===== src/rtl/fifo_uart_pkg.sv =====
// Shared definitions for the FIFO-draining UART transmitter.
// Contents:
//   DATA_W     - width of one FIFO word / UART data field
//   PAR_*      - encodings of the PARITY parameter
//   tx_state_e - transmitter FSM states
package fifo_uart_pkg;

  localparam int DATA_W   = 8;

  localparam int PAR_NONE = 0;
  localparam int PAR_EVEN = 1;
  localparam int PAR_ODD  = 2;

  typedef enum logic [2:0] {
    ST_IDLE,
    ST_POP,
    ST_WAIT,
    ST_START,
    ST_DATA,
    ST_PARITY,
    ST_STOP
  } tx_state_e;

endpackage


===== src/rtl/fifo_uart_tx_if.sv =====
// Bus between the FIFO read side / TX pin and the UART transmitter.
// Signals:
//   tx_enable  - permits new frames to start
//   fifo_data  - FIFO read data, valid the cycle after fifo_rd_en
//   fifo_empty - FIFO empty flag
//   fifo_rd_en - one-cycle read pulse per byte
//   tx         - serial line, idle high
//   busy       - transmitter owns a byte (POP through STOP)
//   frame_done - pulse on the last STOP cycle
// Modports: master = FIFO/system side, slave = transmitter.
interface fifo_uart_tx_if;
  import fifo_uart_pkg::*;

  logic              tx_enable;
  logic [DATA_W-1:0] fifo_data;
  logic              fifo_empty;
  logic              fifo_rd_en;
  logic              tx;
  logic              busy;
  logic              frame_done;

  modport master (
    output tx_enable, fifo_data, fifo_empty,
    input  fifo_rd_en, tx, busy, frame_done
  );

  modport slave (
    input  tx_enable, fifo_data, fifo_empty,
    output fifo_rd_en, tx, busy, frame_done
  );

endinterface


===== src/rtl/uart_baud_tick.sv =====
// Bit-period counter for the UART transmitter.
// Counts 0..CLKS_PER_BIT-1 and wraps; o_tick marks the last cycle of each
// serial bit. i_clear holds the counter at 0 so the first bit after a clear
// lasts a full period.
// Ports:
//   clk     - system clock
//   reset   - synchronous active-low reset
//   i_clear - synchronous clear
//   o_tick  - high on the last cycle of a bit period
module uart_baud_tick #(
  parameter int CLKS_PER_BIT = 16
) (
  input  logic clk,
  input  logic reset,
  input  logic i_clear,
  output logic o_tick
);

  localparam int              CNT_W = (CLKS_PER_BIT > 1) ? $clog2(CLKS_PER_BIT) : 1;
  localparam logic [CNT_W-1:0] LAST = CNT_W'(CLKS_PER_BIT - 1);

  logic [CNT_W-1:0] r_cnt;
  logic             w_last;

  assign w_last = (r_cnt == LAST);

  always_ff @(posedge clk) begin
    if (!reset) begin
      r_cnt <= '0;
    end else if (i_clear || w_last) begin
      r_cnt <= '0;
    end else begin
      r_cnt <= r_cnt + 1'b1;
    end
  end

  assign o_tick = w_last && !i_clear;

endmodule


===== src/rtl/fifo_uart_tx.sv =====
// FIFO drain stage that serialises each popped byte as a UART frame:
// start bit, 8 data bits LSB-first, optional parity bit, 1 or 2 stop bits.
// Ports:
//   clk   - system clock, rising edge
//   reset - synchronous active-low reset
//   bus   - fifo_uart_tx_if.slave (tx_enable, fifo_data, fifo_empty in;
//           fifo_rd_en, tx, busy, frame_done out)
// All outputs are decoded from registered state only, so there is no
// combinational path from any input to fifo_rd_en or tx.
module fifo_uart_tx
  import fifo_uart_pkg::*;
#(
  parameter int CLKS_PER_BIT = 16,
  parameter int PARITY       = 0,
  parameter int STOP_BITS    = 1
) (
  input  logic           clk,
  input  logic           reset,
  fifo_uart_tx_if.slave  bus
);

  if (CLKS_PER_BIT < 2 || PARITY < 0 || PARITY > 2 ||
      (STOP_BITS != 1 && STOP_BITS != 2)) begin : g_param_check
    $error("fifo_uart_tx: illegal CLKS_PER_BIT/PARITY/STOP_BITS combination");
  end

  localparam logic [2:0] STOP_LAST = 3'(STOP_BITS - 1);
  localparam logic       PAR_INV   = (PARITY == PAR_ODD);

  tx_state_e         r_state;
  tx_state_e         w_state_nxt;
  logic [DATA_W-1:0] r_shift;
  logic              r_par;
  logic [2:0]        r_bit_idx;
  logic              w_tick;
  logic              w_baud_clr;
  logic              w_last_stop;
  logic              w_tx;
  logic              w_rd_en;
  logic              w_busy;
  logic              w_frame_done;

  // The bit timer only runs while a bit is on the line.
  assign w_baud_clr  = (r_state == ST_IDLE) || (r_state == ST_POP) || (r_state == ST_WAIT);
  // In STOP the bit index counts stop bits (it wrapped to 0 at the end of DATA).
  assign w_last_stop = (r_bit_idx == STOP_LAST);

  uart_baud_tick #(
    .CLKS_PER_BIT (CLKS_PER_BIT)
  ) u_baud (
    .clk     (clk),
    .reset   (reset),
    .i_clear (w_baud_clr),
    .o_tick  (w_tick)
  );

  always_ff @(posedge clk) begin
    if (!reset) begin
      r_state <= ST_IDLE;
    end else begin
      r_state <= w_state_nxt;
    end
  end

  // Byte capture in WAIT: the registered FIFO presents data one cycle after
  // the POP pulse. Parity is computed here because the shift register is
  // consumed bit by bit afterwards.
  always_ff @(posedge clk) begin
    if (!reset) begin
      r_shift   <= '0;
      r_par     <= 1'b0;
      r_bit_idx <= '0;
    end else if (r_state == ST_WAIT) begin
      r_shift   <= bus.fifo_data;
      r_par     <= (^bus.fifo_data) ^ PAR_INV;
      r_bit_idx <= '0;
    end else if (w_tick) begin
      if (r_state == ST_DATA) begin
        r_shift   <= r_shift >> 1;
        r_bit_idx <= r_bit_idx + 3'd1;
      end else if (r_state == ST_STOP) begin
        r_bit_idx <= r_bit_idx + 3'd1;
      end
    end
  end

  always_comb begin
    w_state_nxt  = r_state;
    w_tx         = 1'b1;
    w_rd_en      = 1'b0;
    w_busy       = 1'b1;
    w_frame_done = 1'b0;
    unique case (r_state)
      ST_IDLE: begin
        w_busy = 1'b0;
        if (bus.tx_enable && !bus.fifo_empty) w_state_nxt = ST_POP;
      end
      ST_POP: begin
        w_rd_en     = 1'b1;
        w_state_nxt = ST_WAIT;
      end
      ST_WAIT: begin
        w_state_nxt = ST_START;
      end
      ST_START: begin
        w_tx = 1'b0;
        if (w_tick) w_state_nxt = ST_DATA;
      end
      ST_DATA: begin
        w_tx = r_shift[0];
        if (w_tick && (r_bit_idx == 3'd7)) begin
          w_state_nxt = (PARITY != PAR_NONE) ? ST_PARITY : ST_STOP;
        end
      end
      ST_PARITY: begin
        w_tx = r_par;
        if (w_tick) w_state_nxt = ST_STOP;
      end
      ST_STOP: begin
        if (w_tick && w_last_stop) begin
          w_frame_done = 1'b1;
          w_state_nxt  = ST_IDLE;
        end
      end
      default: begin
        w_busy      = 1'b0;
        w_state_nxt = ST_IDLE;
      end
    endcase
  end

  assign bus.tx         = w_tx;
  assign bus.fifo_rd_en = w_rd_en;
  assign bus.busy       = w_busy;
  assign bus.frame_done = w_frame_done;

endmodule


===== src/flat_wrapper.sv =====
// flat-port wrapper written by rule: the top's interface ports become plain ports
module fifo_uart_tx_flat import fifo_uart_pkg::*;
#(
  parameter int CLKS_PER_BIT = 16,
  parameter int PARITY       = 0,
  parameter int STOP_BITS    = 1
)
  (clk, reset, bus_tx_enable, bus_fifo_data, bus_fifo_empty, bus_fifo_rd_en, bus_tx, bus_busy, bus_frame_done);
  fifo_uart_tx_if bus_i ();
  input  logic clk;
  input  logic reset;
  input wire logic [$bits(bus_i.tx_enable)-1:0] bus_tx_enable;
  input wire logic [$bits(bus_i.fifo_data)-1:0] bus_fifo_data;
  input wire logic [$bits(bus_i.fifo_empty)-1:0] bus_fifo_empty;
  output wire logic [$bits(bus_i.fifo_rd_en)-1:0] bus_fifo_rd_en;
  output wire logic [$bits(bus_i.tx)-1:0] bus_tx;
  output wire logic [$bits(bus_i.busy)-1:0] bus_busy;
  output wire logic [$bits(bus_i.frame_done)-1:0] bus_frame_done;
  assign bus_i.tx_enable = bus_tx_enable;
  assign bus_i.fifo_data = bus_fifo_data;
  assign bus_i.fifo_empty = bus_fifo_empty;
  assign bus_fifo_rd_en = bus_i.fifo_rd_en;
  assign bus_tx = bus_i.tx;
  assign bus_busy = bus_i.busy;
  assign bus_frame_done = bus_i.frame_done;
  fifo_uart_tx #(.CLKS_PER_BIT(CLKS_PER_BIT), .PARITY(PARITY), .STOP_BITS(STOP_BITS)) u_core (.clk(clk), .reset(reset), .bus(bus_i));
endmodule

===== config.mk =====
export PLATFORM = ihp-sg13g2
export DESIGN_NAME = fifo_uart_tx_flat
export DESIGN_NICKNAME = d
export VERILOG_FILES = /design/src/rtl/fifo_uart_pkg.sv /design/src/rtl/fifo_uart_tx_if.sv /design/src/rtl/uart_baud_tick.sv /design/src/rtl/fifo_uart_tx.sv /design/src/flat_wrapper.sv
export SDC_FILE = /design/constraint.sdc
export NUM_CORES = 1
export LEC_CHECK = 0
export BUFFER_PORTS_ARGS = -buffer_cell sg13g2_buf_1
export CAP_MARGIN = 20
export CORE_MARGIN = 22
export CORE_UTILIZATION = 49
export DETAILED_ROUTE_END_ITERATION = 8
export GPL_TIMING_DRIVEN = 0
export PLACE_DENSITY_LB_ADDON = 0.25
export SETUP_SLACK_MARGIN = 0.3
export SYNTH_ARGS = -nofsm -noshare
export SYNTH_HDL_FRONTEND = slang
export SYNTH_SLANG_ARGS = --single-unit

===== constraint.sdc =====
create_clock -name clk -period 1.35 [get_ports clk]
set_input_delay 0.27 -clock clk [delete_from_list [all_inputs] [get_ports clk]]
set_output_delay 0.27 -clock clk [all_outputs]
set_load 0.05 [all_outputs]

==> results.yml, run 1 <==
sta:
  clock.fmax_mhz: 803
  rsz0062_at_grt: "true"
  worst_clock_skew_ps: 8.18
  hold_viol: 0
  fin_crit_sh_pct: 92.3
  fin_crit_ps: 1250
  drv_fanout: 0
  final_max_slew_viol_count: 0
  setup-tns-final_ps: 0
  setup-violations-final: 0
  worstMarginPinSlew_ps: 219
  slew_headroom_pct: 91.3
clock_network:
  h-tree-depth: 2
  cts_tree: "done"
  clock_latency_ps: 200
  root_buffer: "buf_2"
  cts_buffers: 5
  clock_path_buffers: 2
  clk_pin_slew_ps: 60
  cts.sinks: 19
floorplanning:
  die_w_um: 107
  nWellTaps: 0
  io_pins: 16
  num_rows: 16
  dieArea_um2: 11500
  die_h_um: 107
  initial_core_util_pct: 51.6
  coreArea_um2: 3800
power:
  ir_worst_vdd_mv: 4.29
  leakage_nw: 86.8
  power_density_nw_per_um2: 453
placed_design:
  port_buffers: 15
  place_congestion: 0.531
  hpwl_um: 2650
  post_dp_cell_area_um2: 2250
setup_path:
  reg2reg_from: "u_core.r_state[0]"
  reg2reg_to: "u_core.r_bit_idx[0]"
  worstSetupPathType: "flop to primary output"
  reg2reg_slack_ps: 110
  cp-end-kind: "primary output"
  startpoint_type: "flop"
  r2r_cells: 13
  cp_max_fo: 6
  crit_arrival_ps: 980
  required_ps: 1080
synth:
  syn_area_per_cell_um2: 16.5
  ys_ff_latch: 19
  synth_cells: 119
  synth_cell_types: 25
  ys.warnings.count: 1
  syn-cell-area_um2: 1960
  seq_area_frac_synth_pct: 47.4
status:
  status: "complete, no violations"
cells_and_area:
  syn_to_final_growth_pct: 40.5
  fin_nets: 200
  fillers: 171
  num_antenna_cells: 0
  layout-drive-gt1-share_pct: 25.9
  final_area_um2: 2760
global_routing:
  grt_util_all_layers_pct: 5.14
  grt_pass1_vias: 1123
  antenna_found_initial: 0
  grt_max_degree: 9
  grt-ovfl-total: 0
  grt_pass1_wl_um: 6290
route:
  drt-total-wl_um: 4290
  wl_per_cell_um: 22.7
  drt_pass1_iterations: 4
  viasPerCell: 5.79
  drc: 0
  ant_nets: 0
  drt_iter0_markers: 91
  vias: 1094
hold_path:
  min_to: "u_core.r_shift[7]"
  worstHoldStart: "bus_fifo_data[7]"
  hp-class: "primary input to flop"
  hold_depth: 3
run:
  max_cap_viol_count: 0
[cells in the final DEF (no fill, tap or decap), types with 2 or more instances in the layout]
cell / count
buf_1: 31
tiehi: 19
dfrbpq_1: 12
buf_8: 11
nand3_1: 11
a21oi_1: 11
buf_2: 10
xnor2_1: 9
nor2_1: 8
o21ai_1: 7
a22oi_1: 7
dfrbpq_2: 7
nand2_1: 6
buf_4: 4
nor3_2: 4
a21oi_2: 4
xor2_1: 4
nor2_2: 3
nand4_1: 3
nor2b_1: 3
inv_1: 2
and4_1: 2
nand3b_1: 2
[layer usage]
metal | global-route usage, % | vias up | wire length [um]
Metal1 | - | 556 | -
Metal2 | 12.8 | 494 | 2150
Metal3 | 8.09 | 44 | 1870
Metal4 | 0.351 | 0 | 264
Metal5 | 0 | - | 0
[power by group]
part | internal (mW) | total (mW) | switching, mW
clock | 0.0924 | 0.219 | 0.126
sequential | 0.795 | 0.806 | 0.0116
combinational | 0.110 | 0.224 | 0.113
total | 0.997 | 1.25 | 0.251
[cell usage after synthesis]
cell / n / area (um^2)
dfrbpq_1: 19 / 931
o21ai_1: 7 / 63.5
inv_2: 1 / 7.26
nand2b_1: 1 / 9.07
buf_4: 4 / 58.1
nor3_2: 2 / 32.7
a22oi_1: 7 / 75.9
nor3_1: 3 / 27.2
a21o_1: 1 / 12.7
nand3_1: 11 / 99.8
nand3b_1: 2 / 25.4
tiehi: 1 / 7.26
xnor2_1: 9 / 131
nor2_1: 11 / 79.8
inv_1: 2 / 10.9
and4_1: 2 / 29.0
xor2_1: 4 / 58.1
a21oi_1: 15 / 136
nand2_1: 7 / 50.8
nand2b_2: 1 / 14.5
nor2b_1: 3 / 27.2
nand4_1: 3 / 32.7
buf_1: 1 / 7.26
and3_1: 1 / 12.7
buf_8: 1 / 23.6
[stage by stage]
step                      power, mW  utilization [%]  hold WS [ps]  setup WS (ps)  std cells
after global placement        0.961             58.3           280           58.8        152
after global routing           1.29             72.5           270           22.0        189
after floorplan               0.929                -           266            299        137
after detailed placement      0.971             59.3           283           49.9        157
final                          1.25             72.5           273            104        189
after CTS                      1.21             67.3           268            131        182
[cell type report]
type	count	area (um^2)	area share, %
inverter	3	23.6	0.855
tie	19	138	5.00
multi-input combinational	90	969	35.1
sequential	19	943	34.2
timing repair buffer	44	504	18.3
buffer	6	114	4.14
clock inverter	1	5.44	0.197
clock buffer	7	59.9	2.17
[worst max-delay path by stage]
stage / from / to / slack (ps) / depth (start not counted)
global placement: u_core.u_baud.r_cnt[0] / bus_frame_done / 60 / 4
finish: u_core.r_state[0] / bus_frame_done / 100 / 6
CTS: u_core.r_state[0] / bus_frame_done / 130 / 6
global route: u_core.r_state[0] / u_core.r_bit_idx[0] / 20 / 13
floorplan: u_core.u_baud.r_cnt[0] / bus_frame_done / 300 / 3
detailed placement: u_core.u_baud.r_cnt[0] / bus_frame_done / 50 / 4
[flip-flops by register name, summed over array words and instances, names as in the netlist]
signal               flops
u_core.r_bit_idx         3
u_core.r_state           3
u_core.r_par             1
u_core.u_baud.r_cnt      4
u_core.r_shift           8
[cells by family after synthesis]
kind of cell    after synthesis  share of synthesized area (%)
other cells                   1                          0.370
xor+xnor                     13                           9.61
simple gates                 47                           22.5
compound gates               30                           14.7
buf+inv                       9                           5.45
flops                        19                           47.4
[critical path, cell delays in order (launching register included)]
cell	delay, ps
dfrbpq_2	200
buf_8	80
buf_16	70
nand2b_2	120
nor2_2	80
and3_2	150
buf_8	90
[repair_timing]
action,4_1_cts,5_1_grt
resized for setup,25,22
pin swaps,7,18
hold buffers,0,0
setup endpoints to repair,20,19
cloned,0,0
setup buffers,17,7
Note: power is estimated with default switching activity, not from simulation.
==> run 2, diff against run 1 <==
--- a/config.mk
+++ b/config.mk
@@ -12,6 +12,7 @@
 export DETAILED_ROUTE_END_ITERATION = 8
 export GPL_TIMING_DRIVEN = 0
 export PLACE_DENSITY_LB_ADDON = 0.25
+export RECOVER_POWER = 50
 export SETUP_SLACK_MARGIN = 0.3
 export SYNTH_ARGS = -nofsm -noshare
 export SYNTH_HDL_FRONTEND = slang
==> constraint.sdc (replaced) <==
create_clock -name clk -period 1.5 [get_ports clk]
set_input_delay 0.3 -clock clk [delete_from_list [all_inputs] [get_ports clk]]
set_output_delay 0.3 -clock clk [all_outputs]
set_load 0.05 [all_outputs]
==> run 2 against run 1 <==
  * Power decreased by 13%
  * Combinational power decreased by 21%
  * Largest power group unchanged
  * Critical path depth decreased by 1
  * Sequential cell count unchanged
  * Clock-buffer cell count decreased by 2
  * Clock power decreased by 18%
==> results.yml, run 2 (synthesis results as in run 1) <==
status:
  status: "complete, no violations"
placed_design:
  dp_slack_ps: 141
  place_congestion: 0.478
  hpwl_um: 2680
  post_dp_cell_area_um2: 2240
  port_buffers: 15
cells_and_area:
  final_common_cell: "buf_1"
  syn_to_final_growth_pct: 30.2
  largest-register: "u_core.r_shift"
  layout-drive-gt1-share_pct: 18.0
  largest_register_ffs: 8
  num_antenna_cells: 0
  final_area_um2: 2560
  fillers: 187
  final_cell_mix: "buf_1 (26), tiehi (19), dfrbpq_1 (16), a21oi_1 (14), nand3_1 (11)"
  fin_nets: 191
  top_regs: "u_core.r_shift (8), u_core.u_baud.r_cnt (4)"
floorplanning:
  initial_core_util_pct: 51.6
  dieArea_um2: 11500
  die_w_um: 107
  io_pins: 16
  nWellTaps: 0
  num_rows: 16
  die_h_um: 107
  coreArea_um2: 3800
setup_path:
  required_ps: 1200
  startpoint_type: "flop"
  cp_max_fo: 4
  crit_arrival_ps: 960
  worstSetupPathType: "flop to primary output"
  cp-end-kind: "primary output"
route:
  drt_iter0_markers: 55
  ant_nets: 0
  drt_pass1_iterations: 4
  drt-total-wl_um: 3810
  viasPerCell: 5.86
  drc: 0
  vias: 1043
  wl_per_cell_um: 21.4
clock_network:
  clk_pin_slew_ps: 70
  cts_buffers: 5
  cts.sinks: 19
  cts_tree: "done"
  root_buffer: "buf_2"
  clock_path_buffers: 2
  clock_latency_ps: 200
  h-tree-depth: 2
sta:
  drv_fanout: 0
  hold_ws_ps: 302
  setup-tns-final_ps: 0
  rsz0062_at_grt: "true"
  fin_crit_ps: 1260
  worst_clock_skew_ps: 9.40
  final_max_slew_viol_count: 0
  finalWorstSetupSlack_ps: 239
  fin_crit_sh_pct: 84.1
  setup-violations-final: 0
  clock.fmax_mhz: 793
  slew_headroom_pct: 91.6
  hold_viol: 0
  worstMarginPinSlew_ps: 209
global_routing:
  grt_util_all_layers_pct: 4.88
  grt_max_degree: 9
  antenna_found_initial: 0
  grt-ovfl-total: 0
  grt_pass1_vias: 987
  grt_pass1_wl_um: 6010
power:
  netSwitchingFraction_pct: 19.8
  power_density_nw_per_um2: 423
  ir_worst_vdd_mv: 3.62
  p_clk_share_pct: 16.6
  seqPwrFrac_pct: 66.9
  switchingPower_mw: 0.214
  p_comb_share_pct: 16.5
  leakage_nw: 93.5
  p_int_mw: 0.867
hold_path:
  hp-class: "flop to flop"
run:
  max_cap_viol_count: 0
==> run 2: cell types whose count changed in the layout (fill, tap and decap cells not counted), moves of 2 or more <==
cell      previous run  this run
buf_1               31        26
buf_2               10         6
buf_4                4         6
dfrbpq_2             7         3
a21oi_2              4         1
a21oi_1             11        14
buf_8               11         8
dfrbpq_1            12        16
==> run 2: timing repair <==
item | 4_1_cts | 5_1_grt
pin swaps | 3 | 6
endpoints found under the setup margin | 15 | 11
gates resized for setup | 26 | 8
setup buffers | 5 | 10
hold buffers | 0 | 0
==> run 2: final cells by class <==
type                    count  area, um^2  share of cell area [%]
plain buffers               6        88.9                    3.48
tie cells                  19         138                    5.39
multi-input cells          90         938                    36.7
clock inverters             1        5.44                   0.213
flip-flops and latches     19         936                    36.6
inverters                   3        20.0                   0.781
clock buffers               5        45.4                    1.77
repair buffers             35         385                    15.0
==> run 2: critical path, cell delays in order, from the launching register on <==
cell      delay, ps
dfrbpq_1        230
buf_1           100
inv_1            90
nor2_1          140
a21oi_2         100
buf_8           100
==> run 2: layer usage <==
metal   global-route usage, %  up-vias  wire length, um
Metal3                   6.69       41             1510
Metal1                      -      532                -
Metal4                  0.307        2              239
Metal2                   13.5      468             2060
Metal5                      0        -                3
==> run 2: path summary, 6_finish.rpt <==
path                     startpoint                 to  slack, ps  cells after the start
setup reg to reg  u_core.r_state[1]  u_core.r_shift[4]        350                      6
hold / removal    u_core.r_shift[0]  u_core.r_shift[0]        300                      2
hold reg to reg   u_core.r_shift[0]  u_core.r_shift[0]        300                      2
setup / recovery  u_core.r_state[1]           bus_busy        240                      5
==> run 2: power by group through the flow <==
stage	Clock [mW]	Sequential (mW)	Combinational [mW]
after CTS	0.184	0.724	0.165
after global placement	0	0.734	0.131
after global routing	0.200	0.723	0.194
after detailed placement	0	0.735	0.138
after floorplan	0	0.732	0.102
final	0.179	0.723	0.178
==> run 2: through the flow <==
step                utilization, %  total power, mW  std cells
floorplan                        -            0.834        137
global placement              57.9            0.865        152
detailed placement            58.9            0.873        157
CTS                           64.4             1.07        168
global route                  67.2             1.12        178
finish                        67.2             1.08        178
